===== config.mk =====
export PLATFORM = ihp-sg13g2
export DESIGN_NAME = display_select_ctrl
export DESIGN_NICKNAME = d
export VERILOG_FILES = /design/src/rtl/display_pkg.sv /design/src/rtl/display_select_ctrl_key_debounce.sv /design/src/rtl/display_select_ctrl.sv
export SDC_FILE = /design/constraint.sdc
export NUM_CORES = 1
export LEC_CHECK = 0
export BUFFER_PORTS_ARGS = -buffer_cell sg13g2_buf_2
export CELL_PAD_IN_SITES_DETAIL_PLACEMENT = 2
export CELL_PAD_IN_SITES_GLOBAL_PLACEMENT = 2
export CORE_ASPECT_RATIO = 0.8
export CORE_UTILIZATION = 40
export CTS_CLUSTER_DIAMETER = 50
export CTS_CLUSTER_SIZE = 5
export DETAILED_ROUTE_END_ITERATION = 10
export PLACE_DENSITY = 0.83
export SYNTH_ARGS = -nofsm -noshare
export SYNTH_HDL_FRONTEND = slang
export SYNTH_SLANG_ARGS = --single-unit

===== constraint.sdc =====
create_clock -name Clock -period 1.55 [get_ports Clock]
set_input_delay 0.155 -clock Clock [delete_from_list [all_inputs] [get_ports Clock]]
set_output_delay 0.155 -clock Clock [all_outputs]
set_load 0.05 [all_outputs]

===== src/rtl/display_pkg.sv =====
// Shared definitions for the debug display path: view count, debounce
// state encoding, blanking polarity and select wrap helpers.
package display_pkg;

  localparam int DISP_NUM_VIEWS = 24;
  localparam int DISP_SEL_W     = 5;
  localparam logic DISP_OFF     = 1'b1;

  typedef enum logic [1:0] {
    RELEASED = 2'd0,
    CHK_DN   = 2'd1,
    PRESSED  = 2'd2,
    CHK_UP   = 2'd3
  } db_state_t;

  // Wrapping step helpers; num_views is the count of legal codes.
  function automatic logic [DISP_SEL_W-1:0] sel_inc(input logic [DISP_SEL_W-1:0] sel,
                                                    input int num_views);
    logic [DISP_SEL_W-1:0] last;
    last = DISP_SEL_W'(num_views - 1);
    return (sel == last) ? '0 : sel + DISP_SEL_W'(1);
  endfunction

  function automatic logic [DISP_SEL_W-1:0] sel_dec(input logic [DISP_SEL_W-1:0] sel,
                                                    input int num_views);
    return (sel == '0) ? DISP_SEL_W'(num_views - 1) : sel - DISP_SEL_W'(1);
  endfunction

endpackage


===== src/rtl/display_select_ctrl_key_debounce.sv =====
// One pushbutton: 2-flop synchronizer, four-state debounce FSM with its
// own counter, and a single-cycle press pulse on each accepted press.
module key_debounce
  import display_pkg::*;
#(
  parameter int DEBOUNCE_CYCLES = 500000
) (
  input  logic Clock,
  input  logic Resetn,
  input  logic key_n,
  output logic press
);

  localparam int CNT_W = (DEBOUNCE_CYCLES > 1) ? $clog2(DEBOUNCE_CYCLES) : 1;
  localparam logic [CNT_W-1:0] CNT_LAST = CNT_W'(DEBOUNCE_CYCLES - 1);

  logic             sync1_reg, sync2_reg;
  db_state_t        state_reg, state_next;
  logic [CNT_W-1:0] cnt_reg, cnt_next;
  logic             press_reg, press_next;

  always_ff @(posedge Clock or negedge Resetn) begin
    if (!Resetn) begin
      sync1_reg <= 1'b1;
      sync2_reg <= 1'b1;
      state_reg <= RELEASED;
      cnt_reg   <= '0;
      press_reg <= 1'b0;
    end else begin
      sync1_reg <= key_n;
      sync2_reg <= sync1_reg;
      state_reg <= state_next;
      cnt_reg   <= cnt_next;
      press_reg <= press_next;
    end
  end

  // Counter only advances inside the two checking states and is zero elsewhere,
  // so every state change leaves it cleared.
  always_comb begin
    state_next = state_reg;
    cnt_next   = '0;
    press_next = 1'b0;
    case (state_reg)
      RELEASED: if (!sync2_reg) state_next = CHK_DN;
      CHK_DN: begin
        if (sync2_reg) begin
          state_next = RELEASED;
        end else if (cnt_reg == CNT_LAST) begin
          state_next = PRESSED;
          press_next = 1'b1;
        end else begin
          cnt_next = cnt_reg + CNT_W'(1);
        end
      end
      PRESSED: if (sync2_reg) state_next = CHK_UP;
      CHK_UP: begin
        if (!sync2_reg) begin
          state_next = PRESSED;
        end else if (cnt_reg == CNT_LAST) begin
          state_next = RELEASED;
        end else begin
          cnt_next = cnt_reg + CNT_W'(1);
        end
      end
      default: state_next = RELEASED;
    endcase
  end

  assign press = press_reg;

endmodule


===== src/rtl/display_select_ctrl.sv =====
// Display view selector: debounced up/down keys, optional auto-scroll timer,
// and a synchronized blanking control for the debug display mux.
module display_select_ctrl
  import display_pkg::*;
#(
  parameter int NUM_VIEWS       = DISP_NUM_VIEWS,
  parameter int DEBOUNCE_CYCLES = 500000,
  parameter int SCROLL_CYCLES   = 50000000
) (
  input  logic                  Clock,
  input  logic                  Resetn,
  input  logic                  KEY_Up,
  input  logic                  KEY_Down,
  input  logic                  Auto_Scroll,
  input  logic                  Blank_Switch,
  output logic [DISP_SEL_W-1:0] Display_Select,
  output logic                  Display_Enable,
  output logic                  Select_Changed
);

  localparam int TMR_W = (SCROLL_CYCLES > 1) ? $clog2(SCROLL_CYCLES) : 1;
  localparam logic [TMR_W-1:0]      TMR_LAST = TMR_W'(SCROLL_CYCLES - 1);
  localparam logic [DISP_SEL_W-1:0] SEL_LAST = DISP_SEL_W'(NUM_VIEWS - 1);

  logic [1:0] key_n_vec, press_vec;
  logic       up_press, down_press, expiry;

  logic [DISP_SEL_W-1:0] sel_reg, sel_next;
  logic [TMR_W-1:0]      tmr_reg, tmr_next;
  logic                  changed_reg, changed_next;
  logic                  blank_sync1_reg, blank_sync2_reg;

  // Index 0 is the Up key, index 1 the Down key.
  assign key_n_vec = {KEY_Down, KEY_Up};

  genvar gi;
  generate
    for (gi = 0; gi < 2; gi++) begin : g_key
      key_debounce #(
        .DEBOUNCE_CYCLES(DEBOUNCE_CYCLES)
      ) u_key_debounce (
        .Clock (Clock),
        .Resetn(Resetn),
        .key_n (key_n_vec[gi]),
        .press (press_vec[gi])
      );
    end
  endgenerate

  assign up_press   = press_vec[0];
  assign down_press = press_vec[1];

  always_comb begin
    sel_next = sel_reg;
    tmr_next = tmr_reg;
    expiry   = Auto_Scroll && (tmr_reg == TMR_LAST);

    // Any accepted press restarts the timer and swallows a coincident expiry.
    if (up_press || down_press) begin
      tmr_next = '0;
    end else if (!Auto_Scroll || expiry) begin
      tmr_next = '0;
    end else begin
      tmr_next = tmr_reg + TMR_W'(1);
    end

    if (sel_reg > SEL_LAST) begin
      sel_next = '0;
    end else if (up_press && down_press) begin
      sel_next = sel_reg;
    end else if (up_press) begin
      sel_next = sel_inc(sel_reg, NUM_VIEWS);
    end else if (down_press) begin
      sel_next = sel_dec(sel_reg, NUM_VIEWS);
    end else if (expiry) begin
      sel_next = sel_inc(sel_reg, NUM_VIEWS);
    end

    changed_next = (sel_next != sel_reg);
  end

  always_ff @(posedge Clock or negedge Resetn) begin
    if (!Resetn) begin
      sel_reg         <= '0;
      tmr_reg         <= '0;
      changed_reg     <= 1'b0;
      blank_sync1_reg <= DISP_OFF;
      blank_sync2_reg <= DISP_OFF;
    end else begin
      sel_reg         <= sel_next;
      tmr_reg         <= tmr_next;
      changed_reg     <= changed_next;
      blank_sync1_reg <= Blank_Switch;
      blank_sync2_reg <= blank_sync1_reg;
    end
  end

  assign Display_Select = sel_reg;
  assign Display_Enable = blank_sync2_reg;
  assign Select_Changed = changed_reg;

endmodule

==> results of run 1 <==
-- cells in the mapped netlist, drive strengths merged --
| library cell | count | share of area, % |
|---|---|---|
| nand3b | 2 | 0.34 |
| a21o | 3 | 0.51 |
| and2 | 7 | 0.85 |
| or4 | 1 | 0.19 |
| nor4 | 15 | 2.6 |
| nand3 | 27 | 3.3 |
| mux2 | 4 | 0.97 |
| and4 | 8 | 1.6 |
| dfrbpq | 82 | 54 |
| nor2 | 74 | 7.3 |
| inv | 18 | 1.3 |
| or2 | 8 | 0.97 |
| or3 | 1 | 0.17 |
| nand2b | 10 | 1.2 |
| and3 | 1 | 0.17 |
| nor3 | 9 | 1.2 |
| a22oi | 2 | 0.29 |
| nand4 | 22 | 3.2 |
| a21oi | 4 | 0.49 |
| o21ai | 6 | 0.73 |
| buf | 22 | 2.9 |
| a221oi | 1 | 0.19 |
| xnor2 | 26 | 5.1 |
| nor2b | 6 | 0.73 |
| nand2 | 27 | 2.6 |
| xor2 | 37 | 7.2 |
-- metrics by stage --
stage	total power, W	setup WS, ns
CTS	0.00529	0.0891
floorplan	0.00294	0.342
global route	0.00539	0.00384
global placement	0.00298	0.141
detailed placement	0.00298	0.0803
finish	0.00525	0.133
-- layout make-up --
| class | count | area (um^2) |
|---|---|---|
| multi-input cells | 301 | 3130 |
| flip-flops and latches | 82 | 4020 |
| repair buffers | 47 | 396 |
| clock buffers | 17 | 749 |
| clock inverters | 14 | 76.2 |
| inverters | 18 | 98.0 |
| fillers | 1082 | 9360 |
-- where the power goes --
group / internal [W] / switching [W]
Clock: 0.00157 / 0.000722
Combinational: 0.0000272 / 0.0000574
Sequential: 0.00286 / 0.0000117
-- metal layers --
| metal | share of wire, % | up-vias |
|---|---|---|
| Metal5 | 0 | - |
| Metal4 | 0.37 | 0 |
| Metal3 | 43 | 11 |
| Metal2 | 56 | 1433 |
| Metal1 | - | 1579 |
-- worst min-delay path by stage --
stage	startpoint	endpoint	slack (ns)	cells after the start
floorplan	blank_sync1_reg	Display_Enable	0.18	0
global placement	g_key[0].u_key_debounce.sync1_reg	g_key[0].u_key_debounce.sync2_reg	0.18	0
detailed placement	g_key[0].u_key_debounce.sync1_reg	g_key[0].u_key_debounce.sync2_reg	0.19	0
CTS	Auto_Scroll	tmr_reg[5]	0.07	3
global route	Auto_Scroll	tmr_reg[5]	0.07	3
finish	Auto_Scroll	tmr_reg[5]	0.09	3
-- repair_timing --
| item | CTS | global route |
|---|---|---|
| resized for setup | 0 | 1 |
| setup endpoints to repair | 0 | 12 |
| hold buffers | 3 | 0 |
| setup buffers | 0 | 0 |
| hold endpoints to repair | 3 | 0 |
-- worst max-delay path: stages (launching register included) --
cell and delay (ns):
dfrbpq_1 0.23, nand4_1 0.31, nor3_1 0.35, nand4_1 0.20, xnor2_1 0.12, nor2_1 0.07
-- logic make-up (layout without fill, tap and decap cells) --
family	after synthesis	in the layout	share of synthesized area, %
AND/OR/NAND/NOR	218	218	26.5
flip-flops	82	82	53.9
XOR/XNOR	63	63	12.3
buffers and inverters	40	96	4.21
AO/OA/AOI/OAI	16	16	2.21
multiplexers	4	4	0.973
==> results.py, run 1 <==
metrics = {
    "logic_synthesis": {
        "syn_inst": 423,
        "synth_nets": 429,
        "synth.yosys.seq_area_share_pct": 53.9,
        "yosysUniqueCellTypes": 31,
        "synth_area_mm2": 0.00746,
        "synth_seq_cells": 82,
        "synth.avg_cell_area_um2": 17.6,
        "yosys_warnings": 1,
    },
    "floorplanning": {
        "start_util_pct": 41.8,
        "row_count": 31,
        "coreArea_mm2": 0.0178,
        "die_w_um": 188,
        "io_pins": 13,
        "tap-cell-count": 0,
        "die-area_mm2": 0.0295,
        "die_y_um": 157,
    },
    "setup_path": {
        "regToRegStartpoint": "g_key[1].u_key_debounce.cnt_reg[0]",
        "endpoint": "g_key[1].u_key_debounce.cnt_reg[13]",
        "cp_data_required_time_ns": 1.71,
        "critPathCaptureType": "flip-flop",
        "cp-startpoint": "g_key[1].u_key_debounce.cnt_reg[0]",
        "arrival_ns": 1.58,
        "r2r_slack_ns": 0.13,
        "ff2ff_path_depth": 5,
        "path_max_fanout": 5,
        "r2r_end": "g_key[1].u_key_debounce.cnt_reg[13]",
        "critPathKind": "flip-flop to flip-flop",
        "critPathLaunchType": "flip-flop",
    },
    "cts": {
        "insertion_delay_ns": 0.30,
        "clkTransAtPathRegs_ns": 0.03,
        "cts_buffer_depth": 2,
        "htreeDepth": 4,
        "numClockSinks": 82,
        "cts_made_buffers": 17,
        "clockRootBuffer": "buf_8",
        "cts_tree": "done",
    },
    "placed_design": {
        "dpl_cell_area_mm2": 0.00759,
        "placed_cells": 445,
        "dp_hpwl_um": 9380,
        "port-buffer-count": 12,
        "gp_congestion": 0.464,
    },
    "final_layout": {
        "final_core_util_pct": 47.5,
        "final_cell_mix": "82 x dfrbpq_1, 72 x nor2_1, 37 x xor2_1, 32 x inv_1, 29 x buf_1",
        "fin_area_mm2": 0.00847,
        "antenna_cells": 0,
        "syn_to_final_growth_pct": 13.6,
        "final_cells": 479,
        "nNetsFinal": 473,
        "drive_gt1_share_pct": 8.14,
        "mostFrequentLayoutCell": "dfrbpq_1",
        "largest_register_ffs": 38,
    },
    "global_route": {
        "grtUsagemetal3_pct": 9.75,
        "grt_max_degree": 17,
        "grt_util_metal4_pct": 0,
        "grt_use_metal2_pct": 16.5,
        "grt_pass1_wl_um": 21600,
        "grt_use_total_pct": 6.33,
        "grt_pass1_vias": 3457,
        "top_usage_layer": "Metal2",
        "grt_overflow": 0,
        "antenna_found_initial": 0,
    },
    "status": {
        "violations": "fanout limit",
        "status": "finished with violations",
    },
    "sta": {
        "drv_fanout": 1,
        "tightest_slew_ns": 0.334,
        "drv_slew": 0,
        "hold_violations": 0,
        "setup-tns-final_ns": 0,
        "worst_clock_skew_ns": 0.00668,
        "timing.hold.ws_ns": 0.0859,
        "grt_setup_unrepaired": "no",
        "setup_viol": 0,
        "period_needed_ns": 1.42,
        "fmax_mhz": 706,
        "slew-limit-headroom_pct": 86.7,
        "period_share_pct": 91.4,
    },
    "power_and_ir_drop": {
        "power.density_mw_per_mm2": 620,
        "p_leak_nw": 628,
        "peakVddDrop_mv": 38.0,
    },
    "detailed_routing": {
        "ant_nets": 0,
        "drt_wl_total_um": 12800,
        "viasPerCell": 6.31,
        "routedWlPerCell_um": 26.8,
        "firstDrtPassIters": 4,
        "drc": 0,
        "via_count": 3023,
        "wl_metal3_um": 5550,
        "wl_metal4_um": 47,
        "routedLengthmetal2_um": 7220,
        "first_iter_violations": 151,
    },
    "worst_hold_path": {
        "hold_class": "input pin to flip-flop",
    },
    "job": {
        "maxCapViolations": 0,
    },
}
Note: power is estimated with default switching activity, not from simulation.
==> inputs of run 2 (changes only) <==
CORE_ASPECT_RATIO = 0.7   (was 0.8)
SKIP_LAST_GASP = 1   (was not set)
==> results.py, run 2 (synthesis gave the netlist of run 1 again) <==
metrics = {
    "status": {
        "status": "finished with violations",
        "violations": "fanout limit",
    },
    "sta": {
        "grt_setup_unrepaired": "no",
        "period_needed_ns": 1.44,
        "slew-limit-headroom_pct": 84.9,
        "drv_fanout": 1,
        "setup_viol": 0,
        "drv_slew": 0,
        "hold_violations": 0,
        "period_share_pct": 92.8,
        "setup-tns-final_ns": 0,
        "tightest_slew_ns": 0.379,
        "fin_ws_ns": 0.111,
        "worst_clock_skew_ns": 0.00829,
        "fmax_mhz": 695,
    },
    "final_layout": {
        "mostFrequentLayoutCell": "dfrbpq_1",
        "final_cell_mix": "82 x dfrbpq_1, 72 x nor2_1, 37 x xor2_1, 32 x inv_1",
        "final_core_util_pct": 47.5,
        "antenna_cells": 0,
        "ff_latch_area_mm2": 0.00402,
        "drive_gt1_share_pct": 8.39,
        "nNetsFinal": 471,
        "largest_register_ffs": 38,
        "syn_to_final_growth_pct": 13.5,
        "final_cells": 477,
        "multi_input_area_mm2": 0.00314,
        "fill_cells": 1100,
    },
    "worst_hold_path": {
        "hold_class": "input pin to asynchronous set/reset pin",
    },
    "job": {
        "maxCapViolations": 0,
    },
    "global_route": {
        "antenna_found_initial": 0,
        "grt_pass1_vias": 3388,
        "grt_use_total_pct": 6.35,
        "grt_pass1_wl_um": 21600,
        "grt_overflow": 0,
        "grt_max_degree": 17,
    },
    "cts": {
        "numClockSinks": 82,
        "cts_buffer_depth": 2,
        "insertion_delay_ns": 0.30,
        "clkTransAtPathRegs_ns": 0.03,
        "cts_made_buffers": 17,
        "htreeDepth": 4,
        "cts_tree": "done",
        "clockRootBuffer": "buf_8",
    },
    "setup_path": {
        "r2r_slack_ns": 0.11,
        "cp_data_required_time_ns": 1.72,
        "path_max_fanout": 8,
        "critPathLaunchType": "flip-flop",
        "cp_slowest_cell": "and4_2",
        "cpPeakStageDelay_ns": 0.27,
        "critPathKind": "flip-flop to flip-flop",
        "arrival_ns": 1.61,
        "crit_path_cell_trace": "and4_1 > and4_2 > nand3_1 > nand2b_1 > buf_1 > nor2_1",
        "critPathCaptureType": "flip-flop",
    },
    "detailed_routing": {
        "drc": 0,
        "wl_metal4_um": 55,
        "viasPerCell": 6.36,
        "routedLengthmetal2_um": 7260,
        "routedWlPerCell_um": 27.5,
        "drt_wl_total_um": 13100,
        "wl_metal3_um": 5810,
        "first_iter_violations": 143,
        "ant_nets": 0,
        "firstDrtPassIters": 4,
        "via_count": 3033,
    },
    "power_and_ir_drop": {
        "total_power_w": 0.00525,
        "peakVddDrop_mv": 10.6,
        "power.density_mw_per_mm2": 620,
        "p_leak_nw": 626,
    },
    "floorplanning": {
        "die-area_mm2": 0.0296,
        "tap-cell-count": 0,
        "io_pins": 13,
        "start_util_pct": 41.8,
        "die_y_um": 149,
        "row_count": 29,
        "coreArea_mm2": 0.0178,
        "die_w_um": 198,
    },
    "placed_design": {
        "dp_hpwl_um": 9400,
        "preCtsSetupSlack_ns": 0.0862,
        "port-buffer-count": 12,
        "placed_cells": 441,
        "gp_congestion": 0.457,
    },
}
==> run 2: cell types whose count changed in the layout (fill, tap and decap cells not counted), sizes merged <==
cell	previous run	this run
buf	61	59
==> run 2: layout make-up <==
type / instances / share of cell area, %
flip-flops and latches: 82 / 47.5
multi-input cells: 301 / 37.1
clock buffers: 17 / 8.85
repair buffers: 45 / 4.57
inverters: 18 / 1.16
clock inverters: 14 / 0.900
==> run 2: per-layer routing <==
metal	up-vias	part of all wire, %	GRT usage [%]
Metal5	-	0.061	0
Metal4	2	0.42	0
Metal3	21	44	10.0
Metal2	1435	55	16.1
Metal1	1575	-	-
==> run 2: path summary, 6_finish.rpt <==
| path | start | end | depth (start not counted) |
|---|---|---|---|
| setup / recovery | tmr_reg[0] | tmr_reg[16] | 6 |
| hold / removal | Resetn | g_key[0].u_key_debounce.cnt_reg[4] | 1 |
| setup reg to reg | tmr_reg[0] | tmr_reg[16] | 6 |
| hold reg to reg | g_key[0].u_key_debounce.sync1_reg | g_key[0].u_key_debounce.sync2_reg | 0 |
| max in group asynchronous | Resetn | g_key[1].u_key_debounce.cnt_reg[7] | 3 |
| min in group Clock | Auto_Scroll | tmr_reg[6] | 3 |
==> run 2: stage by stage <==
stage          area (um^2)  hold WS (ns)
2_1_floorplan         7460         0.184
3_3_place_gp          7550         0.184
3_5_place_dp          7550         0.186
4_1_cts               8430        0.0979
5_1_grt               8460         0.103
6_report              8460         0.104
==> run 2: power breakdown <==
part / switching [W] / internal, W
combinational: 0.0000577 / 0.0000258
sequential: 0.0000115 / 0.00286
clock: 0.000718 / 0.00157
total: 0.000787 / 0.00446
==> run 2: repair_timing <==
| item | CTS | global route |
|---|---|---|
| setup endpoints to repair | 0 | 24 |
| setup buffers | 0 | 2 |
| gates resized for setup | 0 | 3 |
| endpoints found under the hold margin | 3 | 0 |
| hold buffers | 3 | 0 |
==> run 2: critical path: cells and delay by family, from the launching register on <==
| kind | cells | cell delay, ns |
|---|---|---|
| simple gates | 5 | 0.87 |
| flops | 1 | 0.24 |
| buf+inv | 1 | 0.20 |
==> inputs of run 3 (changes only) <==
CELL_PAD_IN_SITES_DETAIL_PLACEMENT = 0   (was 2)
PLACE_DENSITY = 0.82   (was 0.83)
REMOVE_ABC_BUFFERS = 1   (was not set)
SYNTH_HIERARCHICAL = 1   (was not set)
==> results.py, run 3 <==
metrics = {
    "setup_path": {
        "cp_data_required_time_ns": 1.73,
        "critPathKind": "flip-flop to flip-flop",
        "critPathCaptureType": "flip-flop",
        "path_max_fanout": 6,
        "critPathLaunchType": "flip-flop",
        "arrival_ns": 1.54,
        "r2r_slack_ns": 0.18,
    },
    "global_route": {
        "grt_use_total_pct": 5.50,
        "grt_max_degree": 17,
        "antenna_found_initial": 0,
        "grt_overflow": 0,
        "grt_pass1_wl_um": 20200,
        "grt_pass1_vias": 3462,
    },
    "logic_synthesis": {
        "syn_inst": 449,
        "synth.avg_cell_area_um2": 17.8,
        "synth_area_mm2": 0.00797,
        "synthFlopType": "dfrbpq_1",
        "yosys_warnings": 5,
        "synth_common_cells": "82 x dfrbpq_1, 51 x nor2_1, 39 x xnor2_1",
        "synth_top_area_share_pct": 50.4,
        "yosysUniqueCellTypes": 36,
        "synth_seq_cells": 82,
        "ys_top_cells_by_area": "dfrbpq_1 50%, xnor2_1 7.1%, nor2_1 4.6%",
        "yosysMostFrequentCell": "dfrbpq_1",
        "synth.yosys.seq_area_share_pct": 50.4,
        "synth_top_area_cell": "dfrbpq_1",
    },
    "placed_design": {
        "port-buffer-count": 12,
        "dpl_cell_area_mm2": 0.00809,
        "gp_congestion": 0.442,
        "preCtsSetupSlack_ns": 0.187,
        "dp_hpwl_um": 8460,
    },
    "sta": {
        "fin_ws_ns": 0.184,
        "hold_violations": 0,
        "period_needed_ns": 1.37,
        "fmax_mhz": 732,
        "tightest_slew_ns": 0.321,
        "worst_clock_skew_ns": 0.00457,
        "slew-limit-headroom_pct": 87.2,
        "setup_viol": 0,
        "setup-tns-final_ns": 0,
        "drv_fanout": 1,
        "grt_setup_unrepaired": "no",
        "drv_slew": 0,
        "period_share_pct": 88.2,
    },
    "worst_hold_path": {
        "hold_class": "input pin to asynchronous set/reset pin",
    },
    "detailed_routing": {
        "firstDrtPassIters": 4,
        "ant_nets": 0,
        "first_iter_violations": 184,
        "drc": 0,
        "routedWlPerCell_um": 22.6,
        "via_count": 3187,
        "viasPerCell": 6.20,
        "drt_wl_total_um": 11600,
    },
    "power_and_ir_drop": {
        "peakVddDrop_mv": 4.49,
        "p_leak_nw": 681,
        "power.density_mw_per_mm2": 586,
    },
    "cts": {
        "cts_resized": 0,
        "cts_tree": "done",
        "numClockSinks": 82,
        "htreeDepth": 4,
        "cts_buffer_depth": 2,
        "clkTransAtPathRegs_ns": 0.03,
        "cts_made_buffers": 17,
        "insertion_delay_ns": 0.30,
        "clockRootBuffer": "buf_8",
        "cts_setup_buffers": 0,
    },
    "final_layout": {
        "syn_to_final_growth_pct": 12.4,
        "nNetsFinal": 508,
        "mostFrequentLayoutCell": "dfrbpq_1",
        "final_cell_mix": "82 x dfrbpq_1, 51 x nor2_1, 39 x xnor2_1, 37 x inv_1, 35 x buf_1",
        "largest_register_ffs": 38,
        "fin_area_mm2": 0.00896,
        "drive_gt1_share_pct": 13.4,
        "antenna_cells": 0,
    },
    "floorplanning": {
        "start_util_pct": 41.7,
        "tap-cell-count": 0,
        "die_w_um": 204,
        "coreArea_mm2": 0.0191,
        "die-area_mm2": 0.0312,
        "io_pins": 13,
        "row_count": 30,
        "die_y_um": 153,
    },
    "job": {
        "maxCapViolations": 0,
    },
    "status": {
        "status": "finished with violations",
        "violations": "fanout limit",
    },
}
[run 3: changes by cell type after synthesis, moves of 9 or more]
cell	before	now
nor2_2	2	20
nor2_1	72	51
xnor2_1	26	39
and3_1	1	10
xor2_1	37	20
nor3_1	8	24
[run 3: power breakdown]
group	internal, W	switching (W)
combinational	0.0000259	0.0000577
sequential	0.00288	0.0000111
clock	0.00157	0.000712
total	0.00447	0.000781
[run 3: worst paths after layout]
kind / start / to / cells after the start
setup / recovery: tmr_reg[0] / tmr_reg[15] / 7
hold / removal: Resetn / tmr_reg[10] / 1
setup reg to reg: tmr_reg[0] / tmr_reg[15] / 7
hold reg to reg: blank_sync1_reg / Display_Enable / 0
max in group asynchronous: Resetn / tmr_reg[2] / 3
min in group Clock: Auto_Scroll / tmr_reg[0] / 3
[run 3: cells by family (layout without fill, tap and decap cells)]
kind of cell,count (synthesis),in the layout,synth area share (%)
AO/OA/AOI/OAI,13,13,1.68
AND/OR/NAND/NOR,243,243,30.1
XOR/XNOR,59,59,10.7
multiplexers,8,8,1.89
buffers and inverters,44,109,5.23
flip-flops,82,82,50.4
[run 3: per-stage QoR]
stage                     instances  utilization, %  total power [W]  hold slack (ns)
after floorplan                 428               -          0.00294            0.184
after global placement          480            42.3          0.00299            0.184
after detailed placement        480            42.3          0.00300            0.184
final                           514            46.9          0.00526           0.0716
after global routing            514            46.9          0.00540           0.0590
after CTS                       514            46.9          0.00530           0.0563
[run 3: critical path, stage by stage, from the launching register on]
cell and delay, ns:
dfrbpq_1 0.22, nand4_1 0.14, buf_1 0.15, nor4_2 0.32
buf_1 0.17, nand2_1 0.07, xor2_1 0.11, nor2_2 0.06
[run 3: routing by layer]
layer	vias up	global-route usage, %	routed length, um
Metal2	1440	12.3	5580
Metal3	27	9.92	5940
Metal4	0	0	101
Metal5	-	0	0
Metal1	1720	-	-
[run 3: timing repair]
| action | 4_1_cts | 5_1_grt |
|---|---|---|
| hold buffers | 3 | 0 |
| endpoints found under the hold margin | 3 | 0 |
| endpoints found under the setup margin | 0 | 0 |
[run 3: layout make-up]
type	count	area, um^2
Clock buffer	17	749
Timing Repair Buffer	55	457
Multi-Input combinational cell	323	3540
Inverter	23	125
Clock inverter	14	76.2
Sequential cell	82	4020
Fill cell	1102	10100
